===== config.mk =====
export PLATFORM = ihp-sg13g2
export DESIGN_NAME = fir_seq_controller
export DESIGN_NICKNAME = d
export VERILOG_FILES = /design/src/rtl/fir_seq_controller.sv
export SDC_FILE = /design/constraint.sdc
export NUM_CORES = 1
export LEC_CHECK = 0
export ABC_AREA = 1
export ABC_CLOCK_PERIOD_IN_PS = 900
export BUFFER_PORTS_ARGS = -buffer_cell sg13g2_buf_2
export CORE_UTILIZATION = 35
export DETAILED_ROUTE_END_ITERATION = 12
export PLACE_DENSITY = 0.56
export SYNTH_ARGS = -nofsm -noshare
export SYNTH_HDL_FRONTEND = slang
export SYNTH_SLANG_ARGS = --single-unit

===== constraint.sdc =====
create_clock -name clk -period 0.9 [get_ports clk]
set_clock_uncertainty 0.2 [all_clocks]
set_input_delay 0.09 -clock clk [delete_from_list [all_inputs] [get_ports clk]]
set_output_delay 0.09 -clock clk [all_outputs]
set_load 0.02 [all_outputs]

===== src/rtl/fir_seq_controller.sv =====
// fir_seq_controller: steps a shared register-file/ALU datapath through the
// store / shift / multiply-accumulate phases of an N-tap FIR filter, and
// runs the N-step coefficient-load handshake.
//
// Register map: R0 accumulator, R1..RN sample history (R1 oldest),
// R(N+1) incoming sample, R(N+2+k) coefficient k, R(2N+2) product temp.
module fir_seq_controller #(
  parameter int unsigned         NUM_TAPS  = 4,
  parameter int unsigned         ADDR_W    = 4,
  parameter logic [NUM_TAPS-1:0] SIGN_MASK = 4'b1010
) (
  input  logic              clk,
  input  logic              n_rst,
  input  logic              dr,
  input  logic              lc,
  input  logic              overflow,
  output logic              cnt_up,
  output logic              clear,
  output logic              modwait,
  output logic [2:0]        op,
  output logic [ADDR_W-1:0] src1,
  output logic [ADDR_W-1:0] src2,
  output logic [ADDR_W-1:0] dest,
  output logic              err,
  output logic [2:0]        tap_idx
);

  localparam int unsigned K_W = 3;

  localparam logic [2:0] OP_NOP         = 3'b000;
  localparam logic [2:0] OP_COPY        = 3'b001;
  localparam logic [2:0] OP_LOAD_SAMPLE = 3'b010;
  localparam logic [2:0] OP_LOAD_COEF   = 3'b011;
  localparam logic [2:0] OP_ADD         = 3'b100;
  localparam logic [2:0] OP_SUB         = 3'b101;
  localparam logic [2:0] OP_MUL         = 3'b110;

  localparam logic [ADDR_W-1:0] ADDR_ACC    = ADDR_W'(0);
  localparam logic [ADDR_W-1:0] ADDR_SAMPLE = ADDR_W'(NUM_TAPS + 1);
  localparam logic [ADDR_W-1:0] ADDR_COEF0  = ADDR_W'(NUM_TAPS + 2);
  localparam logic [ADDR_W-1:0] ADDR_TEMP   = ADDR_W'(2 * NUM_TAPS + 2);

  localparam logic [K_W-1:0] K_N    = K_W'(NUM_TAPS);
  localparam logic [K_W-1:0] K_LAST = K_W'(NUM_TAPS - 1);

  // Mask widened to the full index range so any k value selects a defined bit.
  localparam logic [(1<<K_W)-1:0] SIGN_MASK_EXT = (1<<K_W)'(SIGN_MASK);

  typedef enum logic [3:0] {
    S_IDLE,
    S_STORE,
    S_ZERO,
    S_SHIFT,
    S_MUL,
    S_ACC,
    S_EIDLE,
    S_LOAD,
    S_WAIT
  } state_e;

  state_e         state_q, state_d;
  logic [K_W-1:0] k_q, k_d;
  logic           modwait_q, modwait_d;

  // State, tap index and busy flag registers.
  always_ff @(posedge clk or negedge n_rst) begin
    if (!n_rst) begin
      state_q   <= S_IDLE;
      k_q       <= '0;
      modwait_q <= 1'b0;
    end else begin
      state_q   <= state_d;
      k_q       <= k_d;
      modwait_q <= modwait_d;
    end
  end

  // Next-state, index and datapath control decode; busy flag holds unless a state sets it.
  always_comb begin
    state_d   = state_q;
    k_d       = k_q;
    modwait_d = modwait_q;
    cnt_up    = 1'b0;
    clear     = 1'b0;
    err       = 1'b0;
    op        = OP_NOP;
    src1      = '0;
    src2      = '0;
    dest      = '0;

    unique case (state_q)
      S_IDLE: begin
        modwait_d = 1'b0;
        if (lc) begin
          state_d = S_LOAD;
          k_d     = '0;
        end else if (dr) begin
          state_d = S_STORE;
          k_d     = '0;
        end
      end

      S_STORE: begin
        dest      = ADDR_SAMPLE;
        op        = OP_LOAD_SAMPLE;
        modwait_d = 1'b1;
        state_d   = dr ? S_ZERO : S_EIDLE;
      end

      S_ZERO: begin
        src1    = ADDR_ACC;
        src2    = ADDR_ACC;
        dest    = ADDR_ACC;
        op      = OP_SUB;
        cnt_up  = 1'b1;
        k_d     = K_W'(1);
        state_d = S_SHIFT;
      end

      S_SHIFT: begin
        src1 = ADDR_W'(k_q) + ADDR_W'(1);
        dest = ADDR_W'(k_q);
        op   = OP_COPY;
        if (k_q == K_N) begin
          state_d = S_MUL;
          k_d     = '0;
        end else begin
          k_d = k_q + K_W'(1);
        end
      end

      S_MUL: begin
        src1    = ADDR_W'(k_q) + ADDR_W'(1);
        src2    = ADDR_COEF0 + ADDR_W'(k_q);
        dest    = ADDR_TEMP;
        op      = OP_MUL;
        state_d = overflow ? S_EIDLE : S_ACC;
      end

      S_ACC: begin
        src1 = ADDR_ACC;
        src2 = ADDR_TEMP;
        dest = ADDR_ACC;
        op   = SIGN_MASK_EXT[k_q] ? OP_SUB : OP_ADD;
        if (overflow) begin
          state_d = S_EIDLE;
        end else if (k_q == K_LAST) begin
          state_d = S_IDLE;
          k_d     = '0;
        end else begin
          state_d = S_MUL;
          k_d     = k_q + K_W'(1);
        end
      end

      S_EIDLE: begin
        err       = 1'b1;
        modwait_d = 1'b0;
        // Restart from a clean index whichever way the error is left.
        if (lc) begin
          state_d = S_LOAD;
          k_d     = '0;
        end else if (dr) begin
          state_d = S_STORE;
          k_d     = '0;
        end
      end

      S_LOAD: begin
        dest      = ADDR_COEF0 + ADDR_W'(k_q);
        op        = OP_LOAD_COEF;
        clear     = 1'b1;
        modwait_d = 1'b1;
        if (k_q == K_LAST) begin
          state_d = S_IDLE;
          k_d     = '0;
        end else begin
          state_d = S_WAIT;
          k_d     = k_q + K_W'(1);
        end
      end

      S_WAIT: begin
        clear     = 1'b1;
        modwait_d = 1'b0;
        if (lc) begin
          state_d = S_LOAD;
        end
      end

      default: begin
        state_d   = S_IDLE;
        k_d       = '0;
        modwait_d = 1'b0;
      end
    endcase
  end

  assign modwait = modwait_q;
  assign tap_idx = k_q;

endmodule


==> impl_metrics.env, run 1 <==
export IMPL_outcome="finished with violations"
export IMPL_violations="setup timing"
export IMPL_detailedPlacementHpwl_mm=3.149
export IMPL_numPortBuffers=26
export IMPL_core_area_um2=3832
export IMPL_regArea_um2=404.6
export IMPL_grt_usage=0.06253
export IMPL_hold_viol=0
export IMPL_synth_net_count=134
export IMPL_design_power_total_w=0.003901
export IMPL_clock_tree_from_tritoncts="built"
export IMPL_hold_end="state_q[1]$_DFFE_PN0P_"
export IMPL_h_tree_depth=1
export IMPL_vias_in_the_first_global_route=1083
export IMPL_antenna_left=0
export IMPL_finish_utilization=0.6449
export IMPL_initial_utilization=0.3726
export IMPL_r2r_slack_ns=-0.31
export IMPL_wl_mm=4.347
export IMPL_wl_metal2_mm=2.549
export IMPL_nWellTaps=0
export IMPL_worstSetupPathType="flip-flop to output port"
export IMPL_num_rows=16
export IMPL_finalWeightedCongestion=0.4355
export IMPL_critical_path_depth=7
export IMPL_worst_endpoint_required_ns=0.61
export IMPL_synth_largest_area_cell="sg13g2_dfrbpq_1"
export IMPL_crit_path_dat_ns=0.94
export IMPL_grt_max_degree=9
export IMPL_worstPathBufferInverterCount=3
export IMPL_fill_cells=228
export IMPL_crit_path_max_incr_delay_ns=0.21
export IMPL_critical_path_cell_by_cell="nor2_2 -> buf_1 -> nand2_2 -> buf_2 -> o21ai_1 -> a21o_1 -> buf_8"
export IMPL_grt_antenna_before_repair=0
export IMPL_drc=0
export IMPL_post_place_cells=199
export IMPL_wire_length_of_the_first_global_routing_pass_mm=6.674
export IMPL_fmax_mhz=815.1
export IMPL_drive_above_1_share=0.4395
export IMPL_vdd_ir_drop_worst_uv=11390
export IMPL_clock_tree_root_cell="sg13g2_buf_2"
export IMPL_diodes=0
export IMPL_die_footprint_um2=9776
export IMPL_critical_path_startpoint_type="flip-flop"
export IMPL_num_io_pins=27
export IMPL_synth_top_flop_cell="sg13g2_dfrbpq_1"
export IMPL_syn_avg_cell_area_um2=11.07
export IMPL_tightestPinTransition_ns=0.1504
export IMPL_final_instance_count_excl_fill=223
export IMPL_synth_sequential_area_ratio=0.2745
export IMPL_iter_0_drt_violations=71
export IMPL_final_setup_viol_count=26
export IMPL_worst_path_max_delay_cell="sg13g2_dfrbpq_2"
export IMPL_setup_ws_post_layout_ns=-0.3268
export IMPL_period_share=1.363
export IMPL_cts_buffers=3
export IMPL_detailedRoute_firstPassIterationCount=4
export IMPL_avgViaCountPerCell=5.076
export IMPL_mappedNetlistArea_um2=1428
export IMPL_overflow=0
export IMPL_critical_path_reg2reg_endpoint="tap_idx[0]$_DFFE_PN0P_"
export IMPL_synthesized_flop_and_latch_total=8
export IMPL_metal3_wirelength_mm=1.655
export IMPL_post_synth_top_area_share=0.2745
export IMPL_multi_input_area_um2=1007
export IMPL_wl_per_cell_um=19.49
export IMPL_netlist_top_cells_area="sg13g2_dfrbpq_1, sg13g2_nand2_1, sg13g2_nand2_2, sg13g2_nor2_1, sg13g2_inv_1"
export IMPL_crit_family="buffers and inverters"
export IMPL_timing_hold_worst_path_depth=5
export IMPL_slew_violations=0
export IMPL_leakagePower_nw=102.3
export IMPL_cts_sink_count=8
export IMPL_worst_r2r_startpoint="state_q[3]$_DFFE_PN0P_"
export IMPL_syn_instance_count=129
export IMPL_finish_net_count=229
export IMPL_floorplan_die_width_um=98.88
export IMPL_worstSkewPairLatency_ns=0.16
export IMPL_hold_crit_class="input pin to flip-flop"
export IMPL_endpoint_class_of_the_critical_path="output port"
export IMPL_worst_hold_startpoint="lc"
export IMPL_crit_fanout=4
export IMPL_cts_root_to_sink_buffers=2
export IMPL_power_density_nw_per_um2=1579
export IMPL_yosys_warnings=1
export IMPL_die_height_um=98.88
export IMPL_slew_limit_headroom=0.9400
export IMPL_area_growth_synth_to_final_pct=73.06
export IMPL_max_fanout_violation_count=0
export IMPL_worst_r2r_cell_count=10
export IMPL_detailroute_via_count=1132
export IMPL_rsz0062_at_grt="true"
export IMPL_final_min_clock_period_ns=1.227
export IMPL_clock_pin_slew_on_the_worst_setup_and_hold_paths_ns=0.04
export IMPL_timing_max_cap_violations=0
export IMPL_count_of_unique_library_cells_instantiated_by_yosys=21
export IMPL_metal4_routed_length_um=142
[placed cells by master, fill, tap and decap left out]
cell,synthesis,layout
sg13g2_nor3_2,0,1
sg13g2_nand4_1,1,1
sg13g2_inv_4,0,2
sg13g2_buf_1,0,56
sg13g2_dfrbpq_1,8,1
sg13g2_nand2_2,12,22
sg13g2_inv_2,3,8
sg13g2_nor2_1,17,10
sg13g2_buf_2,0,26
sg13g2_nand2b_1,1,1
sg13g2_buf_8,1,12
sg13g2_xor2_1,1,1
sg13g2_and2_2,0,1
sg13g2_a21o_1,1,1
sg13g2_nand3b_1,3,3
sg13g2_a21oi_2,0,4
sg13g2_inv_1,14,7
sg13g2_nor2_2,6,13
sg13g2_nor3_1,3,2
sg13g2_xnor2_1,2,2
sg13g2_dfrbpq_2,0,7
sg13g2_nand2_1,34,24
sg13g2_o21ai_1,6,6
sg13g2_dlygate4sd3_1,0,1
sg13g2_nand3_1,5,5
sg13g2_nor2b_2,2,2
sg13g2_a21oi_1,7,3
sg13g2_nor2b_1,1,1
[cell families after synthesis]
kind of cell	Yosys count	synth area share
flip-flops	8	0.2745
XOR/XNOR	3	0.03050
AO/OA/AOI/OAI	14	0.09149
AND/OR/NAND/NOR	86	0.5184
buffers and inverters	18	0.08513
[cells in the mapped netlist (3+ instances only)]
library cell	instances
sg13g2_nor3_1	3
sg13g2_nor2_2	6
sg13g2_o21ai_1	6
sg13g2_nand2_1	34
sg13g2_nand2_2	12
sg13g2_a21oi_1	7
sg13g2_inv_2	3
sg13g2_dfrbpq_1	8
sg13g2_nand3b_1	3
sg13g2_nand3_1	5
sg13g2_nor2_1	17
sg13g2_inv_1	14
[power by group]
part / switching, W / internal (W) / total, W
logic: 0.00154 / 0.00136 / 0.00290
clock network: 0.0000814 / 0.0000783 / 0.000160
registers: 0.000118 / 0.000725 / 0.000843
[state kept, by name (all words and copies together) (netlist names)]
name     flops
tap_idx      3
state_q      4
modwait      1
[cell type report]
cell class              count  share of cell area
flip-flops and latches      8              0.1637
repair buffers             91              0.3671
inverters                  17             0.04772
clock buffers               4             0.01395
multi-input cells         103              0.4075
[repair_timing]
action	CTS	global route
pin swaps	18	6
hold buffers	1	0
endpoints found under the hold margin	4	0
endpoints found under the setup margin	27	29
gates resized for setup	31	16
setup buffers	15	6
[how the worst max path moves through the flow]
stage,slack (ns),startpoint,endpoint
after floorplan,-0.12,state_q[3]$_DFFE_PN0P_,tap_idx[0]$_DFFE_PN0P_
after global placement,-0.25,state_q[3]$_DFFE_PN0P_,tap_idx[2]$_DFFE_PN0P_
after detailed placement,-0.26,state_q[0]$_DFFE_PN0P_,state_q[2]$_DFFE_PN0P_
after CTS,-0.34,state_q[3]$_DFFE_PN0P_,dest[2]
after global routing,-0.40,state_q[2]$_DFFE_PN0P_,dest[2]
final,-0.33,state_q[3]$_DFFE_PN0P_,dest[2]
[layer usage]
layer	up-vias	track usage	part of all wire
Metal1	598	-	-
Metal2	500	0.1792	0.59
Metal3	34	0.08356	0.38
Metal4	0	0	0.033
Metal5	-	0	0
[worst reg2reg max path, stage delays in order, from the launching register on]
cell	delay, ns
sg13g2_dfrbpq_2	0.21
sg13g2_nor2_2	0.11
sg13g2_inv_2	0.05
sg13g2_nor2_2	0.11
sg13g2_buf_1	0.11
sg13g2_nand2_2	0.10
sg13g2_nand2_2	0.05
sg13g2_nand2_2	0.05
sg13g2_nand2_2	0.04
sg13g2_nand2_2	0.05
sg13g2_nand2_2	0.04
[through the flow]
step / TNS, ns / hold slack, ns / instance area (um^2) / worst slack (ns)
floorplan: -1.351 / -0.01299 / 1464 / -0.1233
global placement: -3.806 / 0.07999 / 2003 / -0.2518
detailed placement: -4.230 / 0.08484 / 2003 / -0.2575
CTS: -6.757 / 0.02635 / 2319 / -0.3356
global route: -8.763 / 0.04140 / 2471 / -0.3979
finish: -6.801 / 0.03566 / 2471 / -0.3268
Note: power is estimated with default switching activity, not from simulation.
==> run 2, diff against run 1 <==
CORE_UTILIZATION = 32   (was 35)
PLACE_DENSITY = 0.52   (was 0.56)
SETUP_SLACK_MARGIN = 0.2   (was not set)
==> impl_metrics.env, run 2 (synthesis gave the netlist of run 1 again) <==
export IMPL_outcome="finished with violations"
export IMPL_violations="hold timing, setup timing"
export IMPL_clockPowerShare=0.039
export IMPL_antenna_left=0
export IMPL_cts_root_to_sink_buffers=2
export IMPL_wl_per_cell_um=19.88
export IMPL_finalWeightedCongestion=0.5097
export IMPL_clock_pin_slew_on_the_worst_setup_and_hold_paths_ns=0.06
export IMPL_dpl_worst_slack_ns=-0.2312
export IMPL_endpoint_class_of_the_critical_path="output port"
export IMPL_rsz0062_at_grt="true"
export IMPL_avgViaCountPerCell=5.000
export IMPL_floorplan_die_width_um=101.8
export IMPL_final_setup_viol_count=27
export IMPL_timing_max_cap_violations=0
export IMPL_cts_buffers=3
export IMPL_leakagePower_nw=126.4
export IMPL_drive_above_1_share=0.5067
export IMPL_die_height_um=101.8
export IMPL_internal_power_w=0.002449
export IMPL_comb_power_share=0.760
export IMPL_drc=0
export IMPL_initial_utilization=0.3355
export IMPL_fmax_mhz=813.2
export IMPL_slew_limit_headroom=0.9242
export IMPL_h_tree_depth=1
export IMPL_post_route_cell_area_um2=2642
export IMPL_vias_in_the_first_global_route=1144
export IMPL_register_bank_with_the_most_flops="state_q"
export IMPL_detailedPlacementHpwl_mm=3.342
export IMPL_grt_max_degree=9
export IMPL_place_area_um2=1998
export IMPL_detailroute_via_count=1125
export IMPL_num_rows=17
export IMPL_critical_path_startpoint_type="flip-flop"
export IMPL_numPortBuffers=26
export IMPL_detailedRoute_firstPassIterationCount=4
export IMPL_clock_tree_from_tritoncts="built"
export IMPL_number_of_flip_flops_in_the_largest_register=4
export IMPL_max_fanout_violation_count=0
export IMPL_finish_net_count=231
export IMPL_setup_ws_post_layout_ns=-0.3298
export IMPL_finalHoldWorstSlack_ns=-0.008860
export IMPL_overflow=0
export IMPL_crit_path_dat_ns=0.94
export IMPL_wl_mm=4.474
export IMPL_cts_sink_count=8
export IMPL_final_min_clock_period_ns=1.230
export IMPL_crit_fanout=5
export IMPL_post_place_cells=192
export IMPL_core_area_um2=4257
export IMPL_sequential_power_share=0.201
export IMPL_nWellTaps=0
export IMPL_final_cell_mix="sg13g2_buf_1, sg13g2_buf_2, sg13g2_nand2_2, sg13g2_nand2_1"
export IMPL_design_power_total_w=0.004252
export IMPL_layout_cells_most_common="sg13g2_buf_1"
export IMPL_diodes=0
export IMPL_switchingPower_w=0.001803
export IMPL_iter_0_drt_violations=78
export IMPL_hold_viol=4
export IMPL_grt_usage=0.06011
export IMPL_power_switching_fraction=0.4240
export IMPL_worstSetupPathType="flip-flop to output port"
export IMPL_num_io_pins=27
export IMPL_clock_tree_root_cell="sg13g2_buf_2"
export IMPL_vdd_ir_drop_worst_uv=15580
export IMPL_power_density_nw_per_um2=1610
export IMPL_slew_violations=0
export IMPL_tightestPinTransition_ns=0.1901
export IMPL_worst_endpoint_required_ns=0.61
export IMPL_hold_crit_class="input pin to async pin"
export IMPL_wire_length_of_the_first_global_routing_pass_mm=7.135
export IMPL_final_instance_count_excl_fill=225
export IMPL_grt_antenna_before_repair=0
export IMPL_area_growth_synth_to_final_pct=85.01
export IMPL_period_share=1.366
export IMPL_worstSkewPairLatency_ns=0.16
export IMPL_die_footprint_um2=10360
export IMPL_fill_cells=243
[run 2: stage by stage]
stage                     TNS [ns]  utilization  hold slack (ns)
final                       -7.041       0.6206        -0.008860
after global routing        -8.933       0.6206         -0.01188
after CTS                   -6.462       0.5865        -0.007980
after detailed placement    -3.745       0.4693          0.09470
after global placement      -3.603       0.4693          0.08715
after floorplan             -1.438            -         -0.01299
[run 2: critical path: stages, from the launching register on]
cell             delay [ns]
sg13g2_dfrbpq_2        0.22
sg13g2_buf_2           0.09
sg13g2_nor2_2          0.07
sg13g2_nand2_2         0.07
sg13g2_buf_2           0.09
sg13g2_o21ai_1         0.04
sg13g2_a21o_1          0.11
sg13g2_buf_8           0.08
[run 2: final cells by class]
| type | count | area [um^2] | share of cell area |
|---|---|---|---|
| clock buffer | 4 | 34.47 | 0.01305 |
| multi-input combinational | 103 | 1020 | 0.3860 |
| timing repair buffer | 93 | 1052 | 0.3984 |
| inverter | 17 | 130.6 | 0.04945 |
| sequential | 8 | 404.6 | 0.1532 |
[run 2: final timing paths]
| check | end | depth (start not counted) | from | slack (ns) |
|---|---|---|---|---|
| max in group asynchronous | state_q[3]$_DFFE_PN0P_ | 1 | n_rst | 0.48 |
| hold reg to reg | modwait$_DFFE_PN0N_ | 2 | modwait$_DFFE_PN0N_ | 0.13 |
| hold / removal | state_q[0]$_DFFE_PN0P_ | 1 | n_rst | -0.009 |
| min in group clk | state_q[1]$_DFFE_PN0P_ | 5 | lc | 0 |
| setup / recovery | dest[2] | 7 | state_q[1]$_DFFE_PN0P_ | -0.33 |
| setup reg to reg | tap_idx[0]$_DFFE_PN0P_ | 10 | state_q[3]$_DFFE_PN0P_ | -0.32 |
[run 2: metal layers]
layer	part of all wire	vias to the layer above	GRT usage	wire length (um)
Metal2	0.58	495	0.1724	2599
Metal3	0.38	31	0.08119	1702
Metal4	0.038	0	0	172
Metal1	-	599	-	-
Metal5	0	-	0	0
[run 2: power groups by stage]
stage                     clock (W)  combinational (W)  sequential, W
after global routing       0.000183            0.00351       0.000870
after detailed placement          0            0.00218       0.000854
final                      0.000164            0.00323       0.000855
after floorplan                   0            0.00133       0.000877
after global placement            0            0.00216       0.000848
after CTS                  0.000168            0.00300       0.000850
[run 2: repair_timing]
item | 4_1_cts | 5_1_grt
endpoints found under the hold margin | 5 | 8
setup buffers | 21 | 8
resized for setup | 44 | 10
endpoints found under the setup margin | 30 | 30
pin swaps | 16 | 10
gates cloned | 0 | 0
==> run 3, diff against run 2 <==
ABC_AREA = 0   (was 1)
PLACE_DENSITY = 0.51   (was 0.52)
==> impl_metrics.env, run 3 <==
export IMPL_drc=0
export IMPL_num_rows=18
export IMPL_final_cell_mix="sg13g2_buf_1, sg13g2_buf_2, sg13g2_buf_8, sg13g2_o21ai_1, sg13g2_nor2_1"
export IMPL_die_footprint_um2=11190
export IMPL_hold_viol=8
export IMPL_tightestPinTransition_ns=0.2158
export IMPL_wire_length_of_the_first_global_routing_pass_mm=7.848
export IMPL_overflow=0
export IMPL_outcome="finished with violations"
export IMPL_rsz0062_at_grt="true"
export IMPL_iter_0_drt_violations=90
export IMPL_num_io_pins=27
export IMPL_timing_max_cap_violations=0
export IMPL_diodes=0
export IMPL_drive_above_1_share=0.4170
export IMPL_worstSetupPathType="flip-flop to output port"
export IMPL_critical_path_startpoint_type="flip-flop"
export IMPL_clock_tree_from_tritoncts="built"
export IMPL_final_min_clock_period_ns=1.269
export IMPL_die_height_um=105.8
export IMPL_wl_per_cell_um=20.67
export IMPL_synth_largest_area_cell="sg13g2_dfrbpq_1"
export IMPL_grt_max_degree=9
export IMPL_cts_root_to_sink_buffers=2
export IMPL_slew_limit_headroom=0.9139
export IMPL_grt_antenna_before_repair=0
export IMPL_register_bank_with_the_most_flops="state_q"
export IMPL_post_synth_top_area_share=0.2444
export IMPL_detailedPlacementHpwl_mm=3.722
export IMPL_grt_usage=0.06276
export IMPL_number_of_flip_flops_in_the_largest_register=4
export IMPL_violations="hold timing, setup timing"
export IMPL_core_area_um2=4768
export IMPL_vias_in_the_first_global_route=1307
export IMPL_cell_types_with_the_highest_counts_after_synthesis="sg13g2_nor2_1, sg13g2_a21oi_1, sg13g2_o21ai_1"
export IMPL_dpl_worst_slack_ns=-0.2597
export IMPL_wl_mm=5.105
export IMPL_syn_instance_count=138
export IMPL_numPortBuffers=26
export IMPL_crit_fanout=5
export IMPL_fmax_mhz=788.2
export IMPL_floorplan_die_width_um=105.8
export IMPL_slew_violations=0
export IMPL_synth_sequential_area_ratio=0.2444
export IMPL_detailroute_via_count=1356
export IMPL_nWellTaps=0
export IMPL_worstSkewPairLatency_ns=0.16
export IMPL_final_setup_viol_count=26
export IMPL_synthesized_flop_and_latch_total=8
export IMPL_synth_top_flop_cell="sg13g2_dfrbpq_1"
export IMPL_netlist_top_cells_area="sg13g2_dfrbpq_1, sg13g2_a21oi_1, sg13g2_nor2_1, sg13g2_o21ai_1, sg13g2_nand2b_1"
export IMPL_cts_buffers=3
export IMPL_yosys_warnings=1
export IMPL_worst_endpoint_required_ns=0.61
export IMPL_antenna_left=0
export IMPL_avgViaCountPerCell=5.490
export IMPL_finish_net_count=253
export IMPL_mappedNetlistArea_um2=1604
export IMPL_leakagePower_nw=134.7
export IMPL_cts_sink_count=8
export IMPL_synth_most_common_cell="sg13g2_nor2_1"
export IMPL_h_tree_depth=1
export IMPL_vdd_ir_drop_worst_uv=18230
export IMPL_synth_net_count=143
export IMPL_initial_utilization=0.3364
export IMPL_setup_ws_post_layout_ns=-0.3688
export IMPL_endpoint_class_of_the_critical_path="output port"
export IMPL_power_density_nw_per_um2=1666
export IMPL_finalWeightedCongestion=0.4984
export IMPL_area_growth_synth_to_final_pct=89.48
export IMPL_fin_setup_tns_ns=-8.254
export IMPL_clock_tree_root_cell="sg13g2_buf_4"
export IMPL_layout_cells_most_common="sg13g2_buf_1"
export IMPL_syn_avg_cell_area_um2=11.62
export IMPL_max_fanout_violation_count=0
export IMPL_count_of_unique_library_cells_instantiated_by_yosys=30
export IMPL_detailedRoute_firstPassIterationCount=4
export IMPL_crit_path_dat_ns=0.98
export IMPL_clock_pin_slew_on_the_worst_setup_and_hold_paths_ns=0.04
export IMPL_finalHoldWorstSlack_ns=-0.01156
export IMPL_period_share=1.410
export IMPL_hold_crit_class="input pin to async pin"
-- run 3: cell count changes after synthesis, moves of 6 or more --
cell / before / now
sg13g2_nand2b_1: 1 / 10
sg13g2_nand2_1: 34 / 9
sg13g2_buf_2: 0 / 6
sg13g2_nand2_2: 12 / 1
sg13g2_a21oi_1: 7 / 16
sg13g2_inv_1: 14 / 7
sg13g2_o21ai_1: 6 / 13
-- run 3: layer usage --
layer,GRT usage,wire [um],vias to the layer above
Metal5,0,0,-
Metal4,0.001320,78,0
Metal3,0.09437,2136,26
Metal2,0.1642,2890,632
Metal1,-,-,698
-- run 3: area by class of cell --
type / count / area, um^2
fill: 270 / 1729
timing repair buffer: 116 / 1334
inverter: 7 / 54.43
sequential: 8 / 406.4
multi-input combinational: 112 / 1194
clock buffer: 4 / 50.80
-- run 3: repair_timing --
action / CTS / global route
setup buffers: 16 / 7
gates resized for setup: 31 / 25
endpoints found under the setup margin: 30 / 30
pin swaps: 11 / 1
hold endpoints to repair: 8 / 8
-- run 3: power by group --
| group | internal (W) | switching [W] | total [W] |
|---|---|---|---|
| combinational | 0.00218 | 0.00179 | 0.00397 |
| clock | 0.000134 | 0.0000890 | 0.000224 |
| sequential | 0.000729 | 0.000143 | 0.000872 |
| total | 0.00304 | 0.00202 | 0.00506 |
-- run 3: worst paths after layout --
kind	from	endpoint	slack [ns]	depth (start not counted)
max reg2reg	state_q[1]$_DFFE_PN0P_	tap_idx[0]$_DFFE_PN0P_	-0.34	8
max	state_q[1]$_DFFE_PN0P_	dest[2]	-0.37	7
min	n_rst	state_q[3]$_DFFE_PN0P_	-0.01	1
max in group asynchronous	n_rst	state_q[1]$_DFFE_PN0P_	0.49	1
min in group clk	lc	state_q[3]$_DFFE_PN0P_	0.01	3
min reg2reg	tap_idx[1]$_DFFE_PN0P_	tap_idx[1]$_DFFE_PN0P_	0.15	2
-- run 3: cell families (layout without fill, tap and decap cells) --
family                    after synthesis  count (layout)  synth area share
xor gates and xnor gates                3               3           0.02715
buffers and inverters                  18             127           0.09503
muxes                                   3               3           0.03394
and+or+nand+nor                        72              72            0.3982
AOI/OAI and AO/OA                      34              34            0.2013
DFF                                     8               8            0.2444
-- run 3: worst max-delay path: stages (launching register included) --
cell             delay (ns)
sg13g2_dfrbpq_2        0.20
sg13g2_buf_8           0.08
sg13g2_buf_1           0.08
sg13g2_nor2_2          0.12
sg13g2_buf_2           0.11
sg13g2_a221oi_1        0.04
sg13g2_nor2_2          0.09
sg13g2_buf_8           0.09
-- run 3: through the flow --
step | cell area, um^2 | std cells | power [W] | util
after global placement | 2386 | 220 | 0.003652 | 0.5004
final | 3039 | 247 | 0.005064 | 0.6374
after floorplan | 1744 | 138 | 0.002602 | -
after global routing | 3039 | 247 | 0.005390 | 0.6374
after detailed placement | 2386 | 220 | 0.003686 | 0.5004
after CTS | 2814 | 240 | 0.004550 | 0.5902
